--- config.mk ---
export PLATFORM = ihp-sg13g2
export DESIGN_NAME = alu_seq
export DESIGN_NICKNAME = d
export VERILOG_FILES = /design/src/rtl/alu_seq.sv
export SDC_FILE = /design/constraint.sdc
export NUM_CORES = 1
export LEC_CHECK = 0
export ABC_AREA = 1
export BUFFER_PORTS_ARGS = -buffer_cell sg13g2_buf_2
export CAP_MARGIN = 25
export CORE_UTILIZATION = 55
export DETAILED_ROUTE_END_ITERATION = 12
export GPL_TIMING_DRIVEN = 0
export PLACE_DENSITY = 0.83
export SKIP_CTS_REPAIR_TIMING = 1
export SYNTH_ARGS = -nofsm -noshare
export SYNTH_HDL_FRONTEND = slang
export SYNTH_SLANG_ARGS = --single-unit
--- constraint.sdc ---
create_clock -name clk_i -period 7.2 [get_ports clk_i]
set_input_delay 0 -clock clk_i [delete_from_list [all_inputs] [get_ports clk_i]]
set_output_delay 0 -clock clk_i [all_outputs]
set_load 0.02 [all_outputs]
--- src/rtl/alu_seq.sv ---
// alu_seq: registered multi-cycle ALU with a valid/busy handshake.
// Single-cycle logic/arith/compare ops and an iterative shift-add multiplier.
// Define ALU_SEQ_DIV_EN to build the iterative restoring unsigned divider
// (DIVU/REMU); without it those codes behave as unknown ops.
module alu_seq #(
    parameter int DATA_W = 32,
    parameter int CTRL_W = 4
) (
    input  logic              clk_i,
    input  logic              rst_i,
    input  logic              start_i,
    input  logic [DATA_W-1:0] src1_i,
    input  logic [DATA_W-1:0] src2_i,
    input  logic [CTRL_W-1:0] ctrl_i,
    output logic              busy_o,
    output logic              done_o,
    output logic [DATA_W-1:0] result_o,
    output logic              zero_o,
    output logic              ovf_o
);

    localparam int CNT_W = (DATA_W > 2) ? $clog2(DATA_W) : 1;
    localparam logic [CNT_W-1:0] CNT_MAX = CNT_W'(DATA_W - 1);

    localparam logic [CTRL_W-1:0] OP_AND  = CTRL_W'(4'b0000);
    localparam logic [CTRL_W-1:0] OP_OR   = CTRL_W'(4'b0001);
    localparam logic [CTRL_W-1:0] OP_ADD  = CTRL_W'(4'b0010);
    localparam logic [CTRL_W-1:0] OP_MUL  = CTRL_W'(4'b0011);
    localparam logic [CTRL_W-1:0] OP_SUB  = CTRL_W'(4'b0110);
    localparam logic [CTRL_W-1:0] OP_SLT  = CTRL_W'(4'b0111);
    localparam logic [CTRL_W-1:0] OP_SLTU = CTRL_W'(4'b1000);
    localparam logic [CTRL_W-1:0] OP_NOR  = CTRL_W'(4'b1100);
    localparam logic [CTRL_W-1:0] OP_NAND = CTRL_W'(4'b1101);
`ifdef ALU_SEQ_DIV_EN
    localparam logic [CTRL_W-1:0] OP_DIVU = CTRL_W'(4'b0100);
    localparam logic [CTRL_W-1:0] OP_REMU = CTRL_W'(4'b0101);
`endif

    typedef enum logic [1:0] {
        S_IDLE = 2'd0,
        S_MUL  = 2'd1,
`ifdef ALU_SEQ_DIV_EN
        S_DIV  = 2'd2,
`endif
        S_DONE = 2'd3
    } state_t;

    state_t            state_q, state_d;
    logic [DATA_W-1:0] res_q, res_d;
    logic              zero_q, zero_d;
    logic              ovf_q, ovf_d;
    logic [CNT_W-1:0]  cnt_q, cnt_d;
    logic [DATA_W-1:0] mcand_q, mcand_d;
    logic [DATA_W-1:0] mplier_q, mplier_d;
    logic [DATA_W-1:0] acc_q, acc_d;
    logic [DATA_W-1:0] acc_nxt;
`ifdef ALU_SEQ_DIV_EN
    logic [DATA_W-1:0] dvsr_q, dvsr_d;
    logic [DATA_W-1:0] quo_q, quo_d;
    logic [DATA_W-1:0] rem_q, rem_d;
    logic              is_rem_q, is_rem_d;
    logic [DATA_W:0]   rem_sh, rem_diff;
    logic [DATA_W-1:0] rem_nxt, quo_nxt;
`endif

    logic [DATA_W-1:0] sc_res, add_r, sub_r;
    logic              sc_ovf, accept;

    // Single-cycle datapath, evaluated straight from the ports on the accepting edge
    always_comb begin
        add_r  = src1_i + src2_i;
        sub_r  = src1_i - src2_i;
        sc_res = '0;
        sc_ovf = 1'b0;
        case (ctrl_i)
            OP_AND:  sc_res = src1_i & src2_i;
            OP_OR:   sc_res = src1_i | src2_i;
            OP_ADD: begin
                sc_res = add_r;
                sc_ovf = (src1_i[DATA_W-1] == src2_i[DATA_W-1]) &&
                         (add_r[DATA_W-1] != src1_i[DATA_W-1]);
            end
            OP_SUB: begin
                sc_res = sub_r;
                sc_ovf = (src1_i[DATA_W-1] != src2_i[DATA_W-1]) &&
                         (sub_r[DATA_W-1] != src1_i[DATA_W-1]);
            end
            OP_NOR:  sc_res = ~(src1_i | src2_i);
            OP_NAND: sc_res = ~(src1_i & src2_i);
            OP_SLT:  sc_res = {{(DATA_W-1){1'b0}}, $signed(src1_i) < $signed(src2_i)};
            OP_SLTU: sc_res = {{(DATA_W-1){1'b0}}, src1_i < src2_i};
            default: sc_res = '0;
        endcase
    end

    // FSM next state, iteration step and result/flag update
    always_comb begin
        state_d  = state_q;
        res_d    = res_q;
        zero_d   = zero_q;
        ovf_d    = ovf_q;
        cnt_d    = cnt_q;
        mcand_d  = mcand_q;
        mplier_d = mplier_q;
        acc_d    = acc_q;
        acc_nxt  = acc_q + (mplier_q[0] ? mcand_q : '0);
`ifdef ALU_SEQ_DIV_EN
        dvsr_d   = dvsr_q;
        quo_d    = quo_q;
        rem_d    = rem_q;
        is_rem_d = is_rem_q;
        // Restoring step: shift next dividend bit into the partial remainder
        rem_sh   = {rem_q, quo_q[DATA_W-1]};
        rem_diff = rem_sh - {1'b0, dvsr_q};
        rem_nxt  = rem_diff[DATA_W] ? rem_sh[DATA_W-1:0] : rem_diff[DATA_W-1:0];
        quo_nxt  = {quo_q[DATA_W-2:0], ~rem_diff[DATA_W]};
`endif
        // DONE accepts a new request just like IDLE, giving bubble-free issue
        accept   = start_i && (state_q == S_IDLE || state_q == S_DONE);

        case (state_q)
            S_MUL: begin
                acc_d    = acc_nxt;
                mcand_d  = mcand_q << 1;
                mplier_d = mplier_q >> 1;
                cnt_d    = cnt_q - 1'b1;
                if (cnt_q == '0) begin
                    state_d = S_DONE;
                    res_d   = acc_nxt;
                    zero_d  = (acc_nxt == '0);
                    ovf_d   = 1'b0;
                end
            end
`ifdef ALU_SEQ_DIV_EN
            S_DIV: begin
                rem_d = rem_nxt;
                quo_d = quo_nxt;
                cnt_d = cnt_q - 1'b1;
                if (cnt_q == '0) begin
                    state_d = S_DONE;
                    res_d   = is_rem_q ? rem_nxt : quo_nxt;
                    zero_d  = ((is_rem_q ? rem_nxt : quo_nxt) == '0);
                    ovf_d   = 1'b0;
                end
            end
`endif
            default: begin
                state_d = S_IDLE;
                if (accept) begin
                    if (ctrl_i == OP_MUL) begin
                        state_d  = S_MUL;
                        mcand_d  = src1_i;
                        mplier_d = src2_i;
                        acc_d    = '0;
                        cnt_d    = CNT_MAX;
`ifdef ALU_SEQ_DIV_EN
                    end else if (ctrl_i == OP_DIVU || ctrl_i == OP_REMU) begin
                        state_d  = S_DIV;
                        dvsr_d   = src2_i;
                        quo_d    = src1_i;
                        rem_d    = '0;
                        is_rem_d = (ctrl_i == OP_REMU);
                        cnt_d    = CNT_MAX;
`endif
                    end else begin
                        state_d = S_DONE;
                        res_d   = sc_res;
                        zero_d  = (sc_res == '0);
                        ovf_d   = sc_ovf;
                    end
                end
            end
        endcase
    end

    // State and working registers; reset aborts any operation in flight
    always_ff @(posedge clk_i or negedge rst_i) begin
        if (!rst_i) begin
            state_q  <= S_IDLE;
            res_q    <= '0;
            zero_q   <= 1'b1;
            ovf_q    <= 1'b0;
            cnt_q    <= '0;
            mcand_q  <= '0;
            mplier_q <= '0;
            acc_q    <= '0;
`ifdef ALU_SEQ_DIV_EN
            dvsr_q   <= '0;
            quo_q    <= '0;
            rem_q    <= '0;
            is_rem_q <= 1'b0;
`endif
        end else begin
            state_q  <= state_d;
            res_q    <= res_d;
            zero_q   <= zero_d;
            ovf_q    <= ovf_d;
            cnt_q    <= cnt_d;
            mcand_q  <= mcand_d;
            mplier_q <= mplier_d;
            acc_q    <= acc_d;
`ifdef ALU_SEQ_DIV_EN
            dvsr_q   <= dvsr_d;
            quo_q    <= quo_d;
            rem_q    <= rem_d;
            is_rem_q <= is_rem_d;
`endif
        end
    end

    assign busy_o   = (state_q == S_MUL)
`ifdef ALU_SEQ_DIV_EN
                    || (state_q == S_DIV)
`endif
                    ;
    assign done_o   = (state_q == S_DONE);
    assign result_o = res_q;
    assign zero_o   = zero_q;
    assign ovf_o    = ovf_q;

endmodule

==> results of run 1 <==
-- cell usage after synthesis (all sizes together) (25+ instances only) --
| master | instances |
|---|---|
| nor2 | 191 |
| nor2b | 33 |
| nand3 | 117 |
| a21o | 37 |
| o21ai | 181 |
| nand2 | 422 |
| inv | 200 |
| buf | 69 |
| nand2b | 38 |
| a21oi | 126 |
| xnor2 | 25 |
| dfrbpq | 137 |
-- metal layers --
layer,vias to the layer above,share of wire (%),track usage [%]
Metal3,767,43,21.4
Metal5,-,0.43,0
Metal1,6242,-,-
Metal4,28,10,0.791
Metal2,5772,46,34.5
-- worst register-to-register path, delay by kind of cell, from the launching register on --
kind                      cells  stage delay, ns
xor gates and xnor gates      1            0.12
buffers and inverters         2            0.26
and+or+nand+nor              41            3.24
DFF                           1            0.18
AOI/OAI and AO/OA             3            0.34
-- layout by cell type (no fill, tap or decap), drive strengths merged, types with 33 or more instances in the layout --
cell type	count
a21oi	126
nor2b	33
dlygate4sd3	54
a21o	37
inv	209
nand3	117
o21ai	181
nand2	422
nand2b	38
dfrbpq	137
buf	316
nor2	191
-- area by class of cell --
| type | instances | share of cell area (%) |
|---|---|---|
| plain buffers | 69 | 2.61 |
| clock buffers | 49 | 6.24 |
| clock inverters | 9 | 0.203 |
| inverters | 200 | 4.62 |
| multi-input cells | 1282 | 48.1 |
| flip-flops and latches | 137 | 27.9 |
| repair buffers | 252 | 10.4 |
-- through the flow --
step	power (mW)	util [%]	hold WS, ns
floorplan	2.92	-	0.0970
global route	4.87	67.0	0.00279
global placement	3.40	58.4	0.217
CTS	4.55	64.6	-0.168
detailed placement	3.58	60.3	0.221
finish	4.61	67.0	-0.0363
-- power by group through the flow --
stage / clock (mW) / combinational, mW / sequential (mW)
final: 0.955 / 1.95 / 1.71
after global routing: 0.989 / 2.15 / 1.73
after CTS: 0.950 / 1.89 / 1.70
after detailed placement: 0 / 1.87 / 1.71
after global placement: 0 / 1.69 / 1.70
after floorplan: 0 / 1.19 / 1.73
-- registers in the layout (all words and copies together), names as in the netlist --
register / cells
result_o: 32
cnt_q: 5
acc_q: 32
mcand_q: 32
ovf_o: 1
zero_o: 1
state_q: 2
mplier_q: 32
-- kinds of logic (layout without fill, tap and decap cells) --
group           Yosys count  after routing
compound gates          380            380
xor+xnor                 34             34
buf+inv                 269            579
flops                   137            137
simple gates            868            868
-- worst paths after layout --
kind,start,end,depth (start not counted)
min in group asynchronous,rst_i,mplier_q[28],3
worst max register to register,mplier_q[0],zero_o,47
max in group asynchronous,rst_i,result_o[26],6
worst min-delay path,src2_i[6],mplier_q[6],5
worst max-delay path,mplier_q[0],zero_o,47
worst min register to register,mcand_q[15],mcand_q[15],2
==> run_results.csv, run 1 <==
group,metric,value,unit
global_routing,grt_pass1_wl,80700,um
status,violations,"negative hold slack, max-fanout violations",
sta,drv_fanout,1,
power,ir_drop,3710,uV
synth,netlist_instances,1688,
placement,place_congestion,0.516,
sta,rsz0062_at_grt,"no",
floorplanning,io-pin-count,107,
cells_and_area,nNetsFinal,2062,
sta,post-route-period-util,59.8,%
placement,port_buffers,104,
sta,fin_setup_tns,0,ns
power,p_per_area,191,mW/mm2
detailed_routing,viasPerCell,6.41,
placement,dp.cells,1886,
synth,synthTopCellsByArea,"dfrbpq_1 (34%), nand2_1 (12%), o21ai_1 (8.2%)",
detailed_routing,firstDrtPassIters,5,
synth,synth_simple_gate_area_share,36.5,%
power,power_frac_comb,42.3,%
placement,place_ws,3.00,ns
setup_path,critical-path-slowest-cell,"buf_1",
detailed_routing,post-route-drc-count,0,
sta,holdWs,-0.0363,ns
run,maxCapViolCount,0,
synth,ys_types,33,
detailed_routing,wl_metal3,23100,um
floorplanning,tapCellCount,0,
setup_path,cpPeakStageDelay,0.19,ns
setup_path,crit_buf_inv,2,
detailed_routing,dr_total_vias,12809,
global_routing,antenna_found_initial,0,
synth,synth_comb_area_leader,"simple AND/OR/NAND/NOR gates",
synth,synthDominantCellAreaShare,33.5,%
clocking,clock_latency,0.38,ns
floorplanning,die_h,226,um
detailed_routing,wirelength,54000,um
detailed_routing,drt-metal2-wl,25000,um
clocking,clk_path_buf_depth,3,
synth,synth_compound_area_share,18.8,%
clocking,cts_root_buf,"buf_8",
cells_and_area,final_cells,1998,
detailed_routing,drtIter0Drc,1174,
status,status,"finished, violations left",
setup_path,rrSetupSlack,2.90,ns
synth,ys_seq_area_share,33.5,%
floorplanning,initial_core_util,55.7,%
placement,dpl_cell_area,0.0217,mm2
power,intPower,2.93,mW
sta,setup_violations,0,
floorplanning,die_w,226,um
synth,synth_ff_type,"dfrbpq_1",
sta,skew,0.0218,ns
global_routing,first_global_vias,11676,
setup_path,crit_fanout,8,
synth,postSynthAreaPerCell,11.9,um2
clocking,cts_tree,"done",
synth,yosysWarnings,1,
setup_path,cp-start-kind,"register",
global_routing,grt_max_degree,17,
detailed_routing,routedWlPerCell,27.0,um
synth,yosys.area.top_type,"dfrbpq_1",
setup_path,crit_type,"register to register",
sta,setup_ws,2.90,ns
power,swShare,36.5,%
cells_and_area,seqCellArea,0.00671,mm2
floorplanning,core_area,0.0359,mm2
placement,hpwl,43200,um
cells_and_area,diodes,0,
cells_and_area,design_area,0.0241,mm2
setup_path,critPathTopFamily,"simple AND/OR/NAND/NOR gates",
setup_path,crit_path_end_kind,"register",
synth,syn_area,0.0200,mm2
power,switchingPower,1.68,mW
global_routing,grt_overflow,0,
clocking,htreeDepth,5,
hold_path,hold_class,"input pin to register",
sta,drv_slew,0,
detailed_routing,postRouteAntennaNets,0,
sta,tightestPinTransition,0.365,ns
cells_and_area,multi_input_area,0.0116,mm2
setup_path,crit_required,7.46,ns
setup_path,crit_top_cell,"nand2_2",
detailed_routing,metal4_length,5670,um
floorplanning,num_rows,50,
power,pwr-share-clk,20.7,%
cells_and_area,layout-drive-gt1-share,15.2,%
setup_path,arrival,4.56,ns
sta,slew_headroom,85.5,%
sta,fmax,232,MHz
power,p_seq_share,37.0,%
sta,timing.final.crit_period,4.30,ns
sta,final_hold_viol_count,8,
cells_and_area,fillCellCount,1843,
global_routing,grt_util_all_layers,13.8,%
synth,synth_nets,1759,
synth,synth.ff_latch_count,137,
synth,synth_xor_xnor_area_share,2.46,%
clocking,clk_pin_slew,0.03,ns
floorplanning,die_area,0.0510,mm2
power,p_leak,897,nW
clocking,cts.sinks,137,
synth,synthMuxAreaShare,0,%
clocking,numCtsBuffers,49,
cells_and_area,syn_to_final_growth,20.3,%
Power figures use the tool's default switching activity.
==> run 2, diff against run 1 <==
Clock period 7.2 ns to 4.5 ns, I/O delays scaled along.
==> run_results.csv, run 2 (synthesis results as in run 1) <==
group,metric,value,unit
sta,tightestPinTransition,0.368,ns
sta,slew_headroom,85.3,%
cells_and_area,most-common-layout-cells,"nand2_1 (319), inv_1 (202), o21ai_1 (181), nor2_1 (179), buf_1 (157)",
run,maxCapViolCount,0,
floorplanning,die_area,0.0510,mm2
sta,final_hold_viol_count,8,
sta,skew,0.0275,ns
clocking,clk_pin_slew,0.03,ns
setup_path,crit_type,"register to register",
clocking,clk_path_buf_depth,3,
sta,fmax,236,MHz
floorplanning,tapCellCount,0,
power,ir_drop,5920,uV
setup_path,crit_required,4.76,ns
sta,holdWs,-0.0376,ns
floorplanning,initial_core_util,55.7,%
placement,place_ws,0.301,ns
sta,setup_ws,0.263,ns
cells_and_area,layout_commonest_cell,"nand2_1",
cells_and_area,fillCellCount,1837,
clocking,cts.sinks,137,
cells_and_area,syn_to_final_growth,20.6,%
sta,post-route-period-util,94.2,%
clocking,clock_latency,0.38,ns
cells_and_area,design_area,0.0241,mm2
power,swShare,36.6,%
cells_and_area,diodes,0,
setup_path,critPathTopFamily,"simple AND/OR/NAND/NOR gates",
sta,fin_setup_tns,0,ns
clocking,cts_root_buf,"buf_8",
status,status,"finished, violations left",
setup_path,crit_buf_inv,3,
floorplanning,die_w,226,um
global_routing,grt_max_degree,17,
detailed_routing,wirelength,54100,um
status,violations,"negative hold slack, max-fanout violations",
global_routing,grt_overflow,0,
hold_path,hold_class,"input pin to register",
clocking,htreeDepth,5,
detailed_routing,routedWlPerCell,27.0,um
sta,drv_slew,0,
power,intPower,4.69,mW
power,power_frac_comb,42.5,%
placement,port_buffers,104,
global_routing,antenna_found_initial,0,
setup_path,critical-path-slowest-cell,"dfrbpq_1",
power,p_leak,894,nW
cells_and_area,multi_input_area,0.0116,mm2
power,pwr-share-clk,20.7,%
placement,place_congestion,0.516,
floorplanning,die_h,226,um
setup_path,arrival,4.49,ns
detailed_routing,dr_total_vias,12831,
power,p_per_area,306,mW/mm2
floorplanning,num_rows,50,
floorplanning,core_area,0.0359,mm2
setup_path,cpPeakStageDelay,0.18,ns
power,total_power,7.40,mW
global_routing,first_global_vias,11676,
sta,setup_violations,0,
setup_path,crit_top_cell,"nand2_2",
cells_and_area,layout-drive-gt1-share,15.3,%
detailed_routing,post-route-drc-count,0,
detailed_routing,postRouteAntennaNets,0,
detailed_routing,drtIter0Drc,1366,
cells_and_area,nNetsFinal,2067,
global_routing,grt_util_all_layers,13.8,%
setup_path,crit_fanout,8,
placement,hpwl,43200,um
setup_path,cp-start-kind,"register",
cells_and_area,seqCellArea,0.00671,mm2
power,switchingPower,2.70,mW
floorplanning,io-pin-count,107,
sta,timing.final.crit_period,4.24,ns
clocking,cts_tree,"done",
detailed_routing,viasPerCell,6.41,
placement,dpl_cell_area,0.0217,mm2
sta,drv_fanout,1,
detailed_routing,firstDrtPassIters,5,
clocking,numCtsBuffers,49,
setup_path,crit_path_end_kind,"register",
power,p_seq_share,36.9,%
global_routing,grt_pass1_wl,80700,um
[run 2: cell count changes in the layout (fill, tap and decap cells not counted)]
cell / change
nor3_2: +1
nor4_1: -1
nor3_1: -1
buf_1: +4
nor4_2: +1
buf_4: +1
[run 2: final timing paths]
| check | slack (ns) | depth (start not counted) | to | start |
|---|---|---|---|---|
| max reg2reg | 0.26 | 48 | zero_o | mplier_q[0] |
| max | 0.26 | 48 | zero_o | mplier_q[0] |
| max in group asynchronous | 3.60 | 6 | result_o[2] | rst_i |
| min in group asynchronous | 0.21 | 3 | mplier_q[28] | rst_i |
| min | -0.04 | 5 | mplier_q[6] | src2_i[6] |
| min reg2reg | 0.29 | 2 | mcand_q[15] | mcand_q[15] |
[run 2: power by group through the flow]
stage	Clock [mW]	Sequential [mW]	Combinational (mW)
floorplan	0	2.76	1.90
global placement	0	2.73	2.71
detailed placement	0	2.74	2.99
CTS	1.52	2.73	3.03
global route	1.58	2.77	3.46
finish	1.53	2.73	3.14
[run 2: cell type report]
type | instances | share of cell area (%)
buffer | 69 | 2.60
clock buffer | 49 | 6.23
clock inverter | 9 | 0.203
inverter | 200 | 4.61
multi-input combinational | 1282 | 48.0
sequential | 137 | 27.8
timing repair buffer | 257 | 10.6
[run 2: per-stage QoR]
step | instances | utilization (%)
after global routing | 2003 | 67.2
after global placement | 1792 | 58.4
final | 2003 | 67.2
after CTS | 1944 | 64.6
after floorplan | 1688 | -
after detailed placement | 1886 | 60.3
[run 2: worst register-to-register path, delay by kind of cell (launching register included)]
| family | cells | stage delay, ns |
|---|---|---|
| simple gates | 42 | 3.28 |
| compound gates | 3 | 0.36 |
| buf+inv | 3 | 0.29 |
| flops | 1 | 0.18 |
[run 2: layer usage]
metal   vias up  track usage, %  wire [um]
Metal3      791            21.4      23200
Metal1     6253               -          -
Metal2     5770            34.5      24900
Metal5        -               0        195
Metal4       17           0.791       5770
==> run 3, diff against run 2 <==
==> constraint.sdc (replaced) <==
create_clock -name clk_i -period 4.5 [get_ports clk_i]
set_input_delay 0.45 -clock clk_i [delete_from_list [all_inputs] [get_ports clk_i]]
set_output_delay 0.45 -clock clk_i [all_outputs]
set_load 0.02 [all_outputs]
==> run_results.csv, run 3 (synthesis results as in run 1) <==
group,metric,value,unit
hold_path,min_from,"mcand_q[15]",
setup_path,crit_type,"register to register",
setup_path,crit_required,4.75,ns
clocking,htreeDepth,5,
cells_and_area,fin_util,64.8,%
clocking,clock_latency,0.38,ns
hold_path,whs_path_depth,2,
power,power_frac_comb,42.2,%
power,p_leak,930,nW
cells_and_area,most-common-layout-cells,"nand2_1 (319), inv_1 (202), o21ai_1 (181), nor2_1 (179), buf_1 (157)",
sta,skew,0.0276,ns
clocking,cts_root_buf,"buf_8",
cells_and_area,diodes,0,
setup_path,crit_fanout,8,
power,pwr-share-clk,20.8,%
status,violations,"max-fanout violations",
floorplanning,core_area,0.0359,mm2
power,p_per_area,317,mW/mm2
detailed_routing,wirelength,53500,um
sta,setup_violations,0,
cells_and_area,layout_commonest_cell,"nand2_1",
cells_and_area,design_area,0.0233,mm2
cells_and_area,nNetsFinal,2013,
cells_and_area,layout-drive-gt1-share,15.8,%
floorplanning,die_area,0.0510,mm2
clocking,numCtsBuffers,49,
setup_path,cpPeakStageDelay,0.18,ns
power,swShare,36.6,%
floorplanning,die_h,226,um
setup_path,rrSetupSlack,0.26,ns
clocking,cts_tree,"done",
run,maxCapViolCount,0,
detailed_routing,metal4_length,5420,um
cells_and_area,syn_to_final_growth,16.2,%
placement,dpl_cell_area,0.0217,mm2
global_routing,grt_pass1_wl,80700,um
setup_path,r2r_start,"mplier_q[0]",
status,status,"finished, violations left",
clocking,cts.sinks,137,
detailed_routing,drtIter0Drc,1154,
detailed_routing,drt-metal2-wl,24900,um
placement,place_congestion,0.516,
detailed_routing,top_layer_used,"Metal5",
hold_path,hold_class,"register to register",
clocking,clk_pin_slew,0.03,ns
placement,port_buffers,104,
detailed_routing,viasPerCell,6.46,
sta,final_hold_viol_count,0,
floorplanning,tapCellCount,0,
floorplanning,initial_core_util,55.7,%
setup_path,crit_path_end_kind,"register",
detailed_routing,routedWlPerCell,27.5,um
detailed_routing,firstDrtPassIters,5,
power,p_seq_share,37.0,%
detailed_routing,post-route-drc-count,0,
sta,drv_slew,0,
global_routing,grt_max_degree,17,
sta,post-route-period-util,94.3,%
setup_path,arrival,4.50,ns
clocking,clk_path_buf_depth,3,
detailed_routing,wl_metal3,23000,um
sta,slew_headroom,85.5,%
setup_path,cp-start-kind,"register",
floorplanning,io-pin-count,107,
power,switchingPower,2.70,mW
power,ir_drop,5890,uV
setup_path,critical-path-slowest-cell,"dfrbpq_1",
sta,timing.final.crit_period,4.24,ns
sta,drv_fanout,1,
detailed_routing,dr_total_vias,12581,
global_routing,grt_overflow,0,
placement,hpwl,43200,um
power,intPower,4.67,mW
floorplanning,num_rows,50,
hold_path,hold_end,"mcand_q[15]",
detailed_routing,postRouteAntennaNets,0,
setup_path,crit_top_cell,"nand2_2",
global_routing,antenna_found_initial,0,
setup_path,rr_endpoint,"zero_o",
global_routing,first_global_vias,11676,
global_routing,grt_util_all_layers,13.8,%
sta,fmax,236,MHz
setup_path,worstRegToRegCells,48,
floorplanning,die_w,226,um
sta,tightestPinTransition,0.364,ns
==> run 3: cell types whose count changed in the layout (fill, tap and decap cells not counted), sizes merged <==
cell / delta
dlygate4sd3: -54
==> run 3: power by group through the flow <==
stage	clock, mW	combinational (mW)	sequential, mW
2_1_floorplan	0	1.90	2.76
3_3_place_gp	0	2.71	2.73
3_5_place_dp	0	2.99	2.74
4_1_cts	1.52	3.03	2.73
5_1_grt	1.58	3.43	2.77
6_report	1.53	3.11	2.73
==> run 3: area by class of cell <==
| cell class | count | area [um2] |
|---|---|---|
| buffer | 69 | 628 |
| timing repair buffer | 203 | 1670 |
| inverter | 200 | 1110 |
| clock inverter | 9 | 49.0 |
| fill | 1896 | 12700 |
| multi-input combinational | 1282 | 11600 |
| sequential | 137 | 6710 |
| clock buffer | 49 | 1500 |
==> run 3: worst max path at each step <==
stage,startpoint,end,slack [ns],depth (start not counted)
global placement,src1_i[1],zero_o,0.24,49
CTS,mplier_q[0],zero_o,0.31,47
detailed placement,src1_i[1],zero_o,0.09,49
global route,mplier_q[0],zero_o,-0.03,47
finish,mplier_q[0],zero_o,0.26,48
floorplan,src1_i[2],zero_o,0.87,61
==> run 3: layer usage <==
layer	vias to the layer above	global-route usage [%]
Metal5	-	0
Metal4	30	0.791
Metal3	766	21.4
Metal2	5642	34.5
Metal1	6143	-
==> run 3: through the flow <==
step | TNS [ns] | worst slack [ns] | hold WS, ns | power (mW) | std cells
2_1_floorplan | 0 | 0.871 | 0.268 | 4.67 | 1688
3_3_place_gp | 0 | 0.245 | 0.278 | 5.44 | 1792
3_5_place_dp | 0 | 0.0904 | 0.282 | 5.73 | 1886
4_1_cts | 0 | 0.312 | 0.282 | 7.27 | 1944
5_1_grt | -0.0353 | -0.0323 | 0.272 | 7.78 | 1949
6_report | 0 | 0.257 | 0.289 | 7.37 | 1949
==> run 3: worst max-delay path: cells and delay by family (launching register included) <==
family,cells,cell delay (ns)
buffers and inverters,3,0.29
AOI/OAI and AO/OA,3,0.36
and+or+nand+nor,42,3.28
DFF,1,0.18
